===== src/rtl/phys_reg_free_arbiter.sv =====
// Merges ROB-commit and revert frees into one free-list enqueue port via a small FIFO.
// Ports: CLK/RST, commit/revert free handshakes, rename gating, prfl_* free-list side, drain/err status.
module phys_reg_free_arbiter #(
  parameter int TAG_W     = 6,
  parameter int BUF_DEPTH = 4
) (
  input  logic                           CLK,
  input  logic                           RST,
  input  logic                           commit_free_valid,
  input  logic [TAG_W-1:0]               commit_free_tag,
  output logic                           commit_free_ready,
  input  logic                           revert_free_valid,
  input  logic [TAG_W-1:0]               revert_free_tag,
  output logic                           revert_free_ready,
  input  logic                           rename_req_valid,
  output logic                           rename_grant,
  input  logic                           prfl_empty,
  input  logic                           prfl_full,
  output logic                           prfl_dequeue_valid,
  output logic                           prfl_enqueue_valid,
  output logic [TAG_W-1:0]               prfl_enqueue_phys_reg_tag,
  output logic [$clog2(BUF_DEPTH):0]     buf_count,
  input  logic                           drain_req,
  output logic                           drain_done,
  output logic                           err_overflow
);

  localparam int PW = $clog2(BUF_DEPTH);
  localparam int CW = PW + 1;

  logic [TAG_W-1:0] mem [BUF_DEPTH];
  logic [PW-1:0]    head;
  logic [PW-1:0]    tail;
  logic [CW-1:0]    count;
  logic [CW-1:0]    space;
  logic             rev_acc;
  logic             com_acc;
  logic             pop;
  logic             unused;

  assign space = CW'(BUF_DEPTH) - count;

  // Revert wins the last free slot.
  assign revert_free_ready = (space >= CW'(1));
  assign commit_free_ready = (space >= CW'(2)) |
                             ((space == CW'(1)) & ~revert_free_valid);

  assign rev_acc = revert_free_valid & revert_free_ready;
  assign com_acc = commit_free_valid & commit_free_ready;

  assign pop = (count != '0) & ~prfl_full;

  assign prfl_enqueue_valid        = pop;
  assign prfl_enqueue_phys_reg_tag = mem[head];
  assign buf_count                 = count;

  assign rename_grant       = rename_req_valid & ~prfl_empty;
  assign prfl_dequeue_valid = rename_grant;

  // drain_req only qualifies the handshake on the restore side.
  assign drain_done = (count == '0) & ~commit_free_valid & ~revert_free_valid;
  assign unused     = drain_req;

  // Storage is not reset; head/tail/count define what is valid.
  always_ff @(posedge CLK) begin
    if (rev_acc)
      mem[tail] <= revert_free_tag;
    if (com_acc)
      mem[tail + PW'(rev_acc)] <= commit_free_tag;
  end

  always_ff @(posedge CLK) begin
    if (RST) begin
      head         <= '0;
      tail         <= '0;
      count        <= '0;
      err_overflow <= 1'b0;
    end else begin
      tail  <= tail + PW'(rev_acc) + PW'(com_acc);
      head  <= head + PW'(pop);
      count <= count + CW'(rev_acc) + CW'(com_acc) - CW'(pop);
      // Frees backing up against a full list means a double free somewhere.
      if (prfl_full && (count != '0))
        err_overflow <= 1'b1;
    end
  end

endmodule


===== config.mk =====
export PLATFORM = asap7
export DESIGN_NAME = phys_reg_free_arbiter
export DESIGN_NICKNAME = d
export VERILOG_FILES = /design/src/rtl/phys_reg_free_arbiter.sv
export SDC_FILE = /design/constraint.sdc
export NUM_CORES = 1
export LEC_CHECK = 0
export ABC_CLOCK_PERIOD_IN_PS = 810
export BUFFER_PORTS_ARGS = -buffer_cell BUFx2_ASAP7_75t_R
export CAP_MARGIN = 20
export CORE_UTILIZATION = 46
export CORNER = TC
export DETAILED_ROUTE_END_ITERATION = 6
export PLACE_DENSITY = 0.69
export SETUP_SLACK_MARGIN = 20.0
export SLEW_MARGIN = 5
export SYNTH_ARGS = -nofsm -noshare
export SYNTH_HDL_FRONTEND = slang
export SYNTH_SLANG_ARGS = --single-unit
export TNS_END_PERCENT = 1

===== constraint.sdc =====
# times in ps, capacitances in fF
create_clock -name CLK -period 810 [get_ports CLK]
set_input_delay 40.5 -clock CLK [delete_from_list [all_inputs] [get_ports CLK]]
set_output_delay 40.5 -clock CLK [all_outputs]
set_load 1 [all_outputs]

* Word-level counts from Yosys, hierarchy flattened *
Memory sizes are Yosys's and may differ from the RTL's. A register that Yosys moved wholly into a read port is not among the register bits.
Cells that the tools add are included.

cells by class
  add/subtract/negate cells = 7
  $lt $le $gt $ge = 2
  equality and inequality tests = 1
  multiplexer cells = 5
  bitwise logic cells = 12
  reduce and logical (&&, ||, !) cells = 3

operator list
  operator             count
  $and 1x1->1          7
  $add 2x1->2          3
  $add 3x1->3          2
  $mux 1               4
  $not 1->1            4
  $eq 3x1->1 const B   1
  $ge 3x1->1 const B   1
  $ge 3x2->1 const B   1
  $logic_not 3->1      1
  $reduce_bool 3->1    1
  $sub 3x1->3          1
  $sub 3x3->3 const A  1
  $mux 2               1
  $logic_and 1x1->1    1
  $or 1x1->1           1

word-level totals
  bits in registers = 8
  bits in writable memories = 24
  input port bits = 20
  memories = 1

memories
  name  words  bits a word  rd ports  clocked after memory_dff  wr ports  line  text
  mem   4      6            1         1                         2         31    logic [TAG_W-1:0] mem [BUF_DEPTH];

* Logic depth before layout (Yosys ltp) *
Gate-level depths: netlist of run 1.

  depth in word-level cells = 7
  depth in mapped cells = 12

* Least setup slack after synthesis of run 1 *
Ideal clock, no wire load.

  kind = reg-to-reg
  start = register count[0], in the netlist buf_count[0]
  end = memory mem[1][0]
  setup time = 18.5 ps
  data arrival time = 346.1 ps
  data required time = 791.5 ps
  setup slack = 445.4 ps
  cell stages (with the launch flop) = 12
  path buffers = 3
  clock period less this slack = 364.6 ps
  cells stage by stage = DFFHQNx1 > NAND2x2 > OR2x2 > BUFx2 > AND3x1 > INVx1 > FAx1 > BUFx2 > NAND2x1 > BUFx2 > NAND2x1 > OA21x2

RTL lines
  element                   line  text
  start: declaration        34    logic [CW-1:0] count;
  start signal: assignment  81    count <= count + CW'(rev_acc) + CW'(com_acc) - CW'(pop);
  end: declaration          31

==> metrics.txt, run 1 <==
status=complete, no violations; DRT antenna net count=0; TritonCTS clock tree=done; Buf/Inv on CP=1; clock-pin transition on the worst setup and hold timing paths=30 ps; Row Count=28; Port Buffers=34; vias in the first global route=1,923; Finished Core Util=54.3%; HP Class=in2reg; pin count of the biggest net entering global routing=22; First-pass DRT Iterations=4; Rel. slew slack=approximately half; slowest stage cell, crit path=DFFHQNx1; Slew Limit Fails=0; final setup vio count=0; Critical Path Max Stage Delay=82 ps; CP max FO=12; Critical Path AT=457 ps; synth unique cells=23; overall via count from detail_route=about 2,000; Via density=between 6 and 7; CTS sink cnt=32; highest clock rate=about 2.4 GHz; static leakage=25.7 nW; Critical Path Stages=8; DR WL/cell=between 1.5 and 2 um; MaxCap Viol Count=0; postcts setup bufs=0; Slew @ Worst Pin=165 ps; diode count=0; reg2reg end=mem[1][2]$_DFFE_PP_; most used cell, CP=NAND2x1; Area Overhead vs Synth=12.9%; post-synthesis sequential area ratio=32.8%; Reg2Reg Depth=8; Comb pwr share=54.0%; CP Data Required Time=851 ps; fin crit period=415 ps; Final Wtd Congestion=0.537; power share of the sequential group=37.0%; reg-to-reg slack, setup=about 390 ps; Synth warnings=1; reg2reg start=buf_count[1]$_SDFF_PP0_; CP startpoint kind=flop; crit path kind=reg2reg; Routed WL=around 530 um; post-synthesis adder-cell area fraction=under 10%; CTS resizes=0; Simple-Gate Fraction of Synth Area=25.7%; P_sw=116 uW; final critical-path share of the clock period=51.3%; area of the mapped netlist=about 28 um2; Int Power=between 150 and 200 uW; chip height=just under 10 um; Clk pwr share=9.0%; Yosys reg bits=32; CP endpoint=mem[1][2]$_DFFE_PP_; compound-gate portion of the synthesized area=27.3%; cell count after synthesis=241; DRC Markers=0; GR Util All Layers=around 7.0%; RSZ-0062 raised after global routing=false; total die area=97.4 um2; first-pass GRT wire length=874 um; Final Skew=between 3 and 4 ps; clk root buf=BUFx2; clock latency on the worst-skew pair=between 50 and 60 ps; Die W=9.87 um; TritonCTS buffer count=5; Starting Density=48.1%; post-synthesis xor/xnor area fraction=4.66%; io pins=36; post-synth net total=around 260; final hold violations=0; syn_area_per_cell=around 0.12 um2; fillers=341; Iteration-0 DRC Markers=49; CP startpoint=buf_count[1]$_SDFF_PP0_; CP top delay family=simple AND/OR/NAND/NOR gates; hold bufs inserted after CTS=1; CP endpoint kind=flop; peak supply drop=between 0.0015 and 0.002 V; largest family of logic cells by synthesized area=compound AO/OA/AOI/OAI gates; total grt overflow=0; critical path, cell by cell=NAND2x2 > OR2x2 > AND3x1 > INVx1 > FAx1 > NAND2x1 > NAND2x1 > OA21x2; share of cells above drive strength 1=between 30% and 40%; pwr/cell area=between 9000 and 10,000 nW/um2; htree depth=2; nets=292; Sw Ratio=37.5%; core footprint=59.2 um2; hpwl dp=412 um; Max Root-Sink Buffers=2; Sum Neg Setup Slack=0 ps
## placed cells by master, fill, tap and decap left out, drive strengths merged
| cell type | netlist | final |
|---|---|---|
| FA | 2 | 2 |
| OA21 | 27 | 27 |
| OA211 | 9 | 9 |
| AND3 | 19 | 19 |
| BUF | 13 | 42 |
| XNOR2 | 8 | 8 |
| DFFHQN | 32 | 32 |
| OAI21 | 7 | 7 |
| NAND2 | 19 | 19 |
| OR2 | 9 | 9 |
| AND2 | 9 | 9 |
| AOI211 | 1 | 1 |
| OR3 | 14 | 14 |
| NOR2 | 11 | 11 |
| INV | 26 | 27 |
| OR4 | 1 | 1 |
| AO21 | 34 | 34 |
## cell type report
cell class,instances,area [um2],area share [%]
multi-input cells,170,16.8,52.3
flip-flops and latches,32,9.33,29.0
repair buffers,35,2.55,7.94
well taps,56,1.63,5.08
inverters,26,1.14,3.54
clock buffers,7,0.598,1.86
clock inverters,1,0.0729,0.227
## cells in the mapped netlist (all sizes together)
| cell type | number | area share (%) |
|---|---|---|
| AND3 | 19 | 5.8 |
| XNOR2 | 8 | 4.7 |
| FA | 2 | 1.4 |
| NOR2 | 11 | 3.6 |
| AO21 | 34 | 10 |
| BUF | 13 | 4.1 |
| OAI21 | 7 | 2.9 |
| NAND2 | 19 | 6.0 |
| OA211 | 9 | 3.7 |
| INV | 26 | 4.0 |
| OA21 | 27 | 9.7 |
| AND2 | 9 | 2.8 |
| DFFHQN | 32 | 33 |
| OR3 | 14 | 4.4 |
| OR4 | 1 | 0.36 |
| AOI211 | 1 | 0.61 |
| OR2 | 9 | 2.8 |
## registers in the layout (all words and copies together), names as in the netlist
signal and flops:
tail 2, buf_count 3, mem 24, err_overflow 1, head 2
## cells by family (layout without fill, tap and decap cells)
family | Yosys count | count (layout)
fa+ha+maj | 2 | 2
flops | 32 | 32
simple gates | 82 | 82
xor+xnor | 8 | 8
compound gates | 78 | 78
buf+inv | 39 | 69
## routing by layer
metal	wire length [um]	GRT usage, %	part of all wire (%)
M3	230	12.2	43
M2	233	16.5	44
M7	0	0	0
M6	0	0	0
M5	27	3.01	5.1
M4	40	2.52	7.5
## power groups by stage
stage | Clock (mW) | Sequential, mW | Combinational [mW]
3_5_place_dp | 0 | 0.117 | 0.167
3_3_place_gp | 0 | 0.117 | 0.166
2_1_floorplan | 0 | 0.108 | 0.155
4_1_cts | 0.0282 | 0.115 | 0.168
6_report | 0.0279 | 0.115 | 0.168
5_1_grt | 0.0296 | 0.117 | 0.177
## worst min path at each step
stage	startpoint	slack (ps)	depth (start not counted)	to
after CTS	RST	8	3	buf_count[0]$_SDFF_PP0_
final	RST	10	3	buf_count[0]$_SDFF_PP0_
after detailed placement	RST	54	2	buf_count[0]$_SDFF_PP0_
after global routing	RST	7	3	buf_count[0]$_SDFF_PP0_
after global placement	RST	54	2	buf_count[0]$_SDFF_PP0_
after floorplan	RST	36	1	buf_count[0]$_SDFF_PP0_
## tightest hold or removal path, stage by stage
cell and delay (ps):
BUFx2 13, BUFx2 17, NOR2x1 8
## metrics by stage
step	cell area, um2	power, mW	setup slack (ps)	hold WS (ps)	std cells
6_report	32.1	0.311	395	9.84	327
5_1_grt	32.1	0.323	371	6.76	327
4_1_cts	32.1	0.311	394	8.50	327
3_5_place_dp	31.4	0.285	395	54.3	318
3_3_place_gp	31.4	0.283	398	53.8	318
2_1_floorplan	28.5	0.263	445	36.0	241
(Power assumes the default switching activity.)
==> inputs of run 2 (changes only) <==
--- a/config.mk
+++ b/config.mk
@@ -5,7 +5,7 @@
 export SDC_FILE = /design/constraint.sdc
 export NUM_CORES = 1
 export LEC_CHECK = 0
-export ABC_CLOCK_PERIOD_IN_PS = 810
+export ABC_CLOCK_PERIOD_IN_PS = 400
 export BUFFER_PORTS_ARGS = -buffer_cell BUFx2_ASAP7_75t_R
 export CAP_MARGIN = 20
 export CORE_UTILIZATION = 46
==> constraint.sdc (replaced) <==
# times in ps, capacitances in fF
create_clock -name CLK -period 400 [get_ports CLK]
set_input_delay 20 -clock CLK [delete_from_list [all_inputs] [get_ports CLK]]
set_output_delay 20 -clock CLK [all_outputs]
set_load 1 [all_outputs]
==> run 2 against run 1 <==
Fmax up 16%. Sequential share of layout area is 0.34 points lower. Via count grew 5.2%. Global-route usage rose by 0.095 points. Count of clock-buffer cells in the layout did not move. Cell count is 1.2% higher. Sequential power rose by 100%. Critical path type unchanged.
==> metrics.txt, run 2 (synthesis results as in run 1) <==
diode count=0; Finished Core Util=around 55%; area of the multi-input gates=approximately 17 um2; Area Overhead vs Synth=14.2%; Sum Neg Setup Slack=0 ps; total die area=slightly below 100 um2; static leakage=approximately 26 nW; Starting Density=48.1%; nets=296; postcts setup bufs=0; Slew Limit Fails=0; Routed WL=536 um; pin count of the biggest net entering global routing=22; reg2reg start=buf_count[1]$_SDFF_PP0_; Critical Path AT=400 ps; first-pass GRT wire length=896 um; Max Root-Sink Buffers=2; final hold violations=0; Via density=6.50; critical path, cell by cell=NAND2x2 > OR2x2 > NAND2x1 > XNOR2x2 > FAx1 > INVx1 > OA211x2 > AO21x1 > XNOR2x2 > AND2x2; Critical Path Max Stage Delay=85 ps; DRT antenna net count=0; final setup vio count=0; final critical-path share of the clock period=89.2%; vias in the first global route=around 2,000; Finished Layout Cells=between 300 and 400; Final Wtd Congestion=0.530; hpwl dp=413 um; CP Data Required Time=443 ps; CP startpoint kind=flop; slowest stage cell, crit path=DFFHQNx1; fin crit period=~360 ps; HP Class=in2reg; First-pass DRT Iterations=3; DR WL/cell=roughly 1.6 um; status=complete, no violations; Design Area, Final=32.5 um2; Iteration-0 DRC Markers=54; GR Util All Layers=7.05%; io pins=36; peak supply drop=around 0.0035 V; Die W=9.87 um; TritonCTS buffer count=5; CP endpoint=buf_count[2]$_SDFF_PP0_; chip height=between 9 and 10 um; fillers=337; reg-to-reg slack, setup=43 ps; MaxCap Viol Count=0; Total Power=638 uW; max reg flops=24; CP endpoint kind=flop; Sequential Area=9.33 um2; Placed Instances=321; core footprint=59.2 um2; most used cell, CP=XNOR2x2; RSZ-0062 raised after global routing=false; highest clock rate=2.80 GHz; TritonCTS clock tree=done; DRC Markers=0; clock-pin transition on the worst setup and hold timing paths=~30 ps; pwr/cell area=19,600 nW/um2; placed cell area=31.7 um2; most common cell after layout, fill and taps aside=BUFx2; Port Buffers=34; clock latency on the worst-skew pair=52 ps; commonest non-fill, non-tap cells in the layout=42 x BUFx2, 34 x AO21x1, 32 x DFFHQNx1; reg2reg end=buf_count[2]$_SDFF_PP0_; CTS sink cnt=32; htree depth=2; Row Count=28; total grt overflow=0; Rel. slew slack=49.8%; crit path kind=reg2reg; CP startpoint=buf_count[1]$_SDFF_PP0_; Final Skew=4.49 ps; Slew @ Worst Pin=161 ps; share of cells above drive strength 1=39.6%; Biggest register=mem; overall via count from detail_route=2,152; clk root buf=BUFx2; Reg2Reg Depth=10; CP max FO=7
-- run 2: cell types whose count changed in the layout (fill, tap and decap cells not counted), sizes merged --
cell  change
BUF       +4
-- run 2: area by class of cell --
cell class / count / area share [%]
repair buffers: 39 / 8.87
inverters: 26 / 3.50
multi-input cells: 170 / 51.7
clock inverters: 1 / 0.224
well taps: 56 / 5.02
clock buffers: 7 / 1.97
flip-flops and latches: 32 / 28.7
-- run 2: per-layer routing --
metal	wire, um	up-vias	GRT usage, %
M4	48	30	2.73
M7	0	-	0
M5	28	0	2.93
M3	225	118	11.7
M6	0	0	0
M2	234	1139	17.5
M1	-	865	-
-- run 2: how the worst min path moves through the flow --
stage | startpoint | end | slack (ps) | depth (start not counted)
after floorplan | RST | buf_count[0]$_SDFF_PP0_ | 15 | 1
after global placement | RST | buf_count[0]$_SDFF_PP0_ | 33 | 2
after detailed placement | RST | buf_count[0]$_SDFF_PP0_ | 34 | 2
after CTS | RST | buf_count[0]$_SDFF_PP0_ | 3 | 4
after global routing | RST | buf_count[0]$_SDFF_PP0_ | 3 | 4
final | RST | buf_count[0]$_SDFF_PP0_ | 6 | 4
-- run 2: where the power goes --
group | total (mW) | leakage, nW | internal [mW] | switching [mW]
Sequential | 0.231 | 7.30 | 0.183 | 0.0487
Clock | 0.0604 | 0.793 | 0.0266 | 0.0338
Combinational | 0.346 | 18.2 | 0.192 | 0.154
Total | 0.638 | 26.3 | 0.401 | 0.236
-- run 2: worst max-delay path: cells and delay by family, from the launching register on --
family,cells,cell delay (ps)
flip-flops,1,85
AO/OA/AOI/OAI,2,60
XOR/XNOR,2,70
buffers and inverters,1,13
adder cells (fa/ha/maj),1,34
AND/OR/NAND/NOR,4,84
-- run 2: per-stage QoR --
| stage | hold WS, ps | setup slack [ps] |
|---|---|---|
| 6_report | 5.57 | 43.2 |
| 5_1_grt | 2.52 | 30.7 |
| 4_1_cts | 3.46 | 44.4 |
| 3_5_place_dp | 33.7 | 43.6 |
| 3_3_place_gp | 33.3 | 46.1 |
| 2_1_floorplan | 15.5 | 35.4 |
-- run 2: repair_timing --
action | CTS | global route
hold endpoints to repair | 1 | 0
endpoints found under the setup margin | 0 | 0
gates resized for setup | 0 | 0
hold buffers | 2 | 0
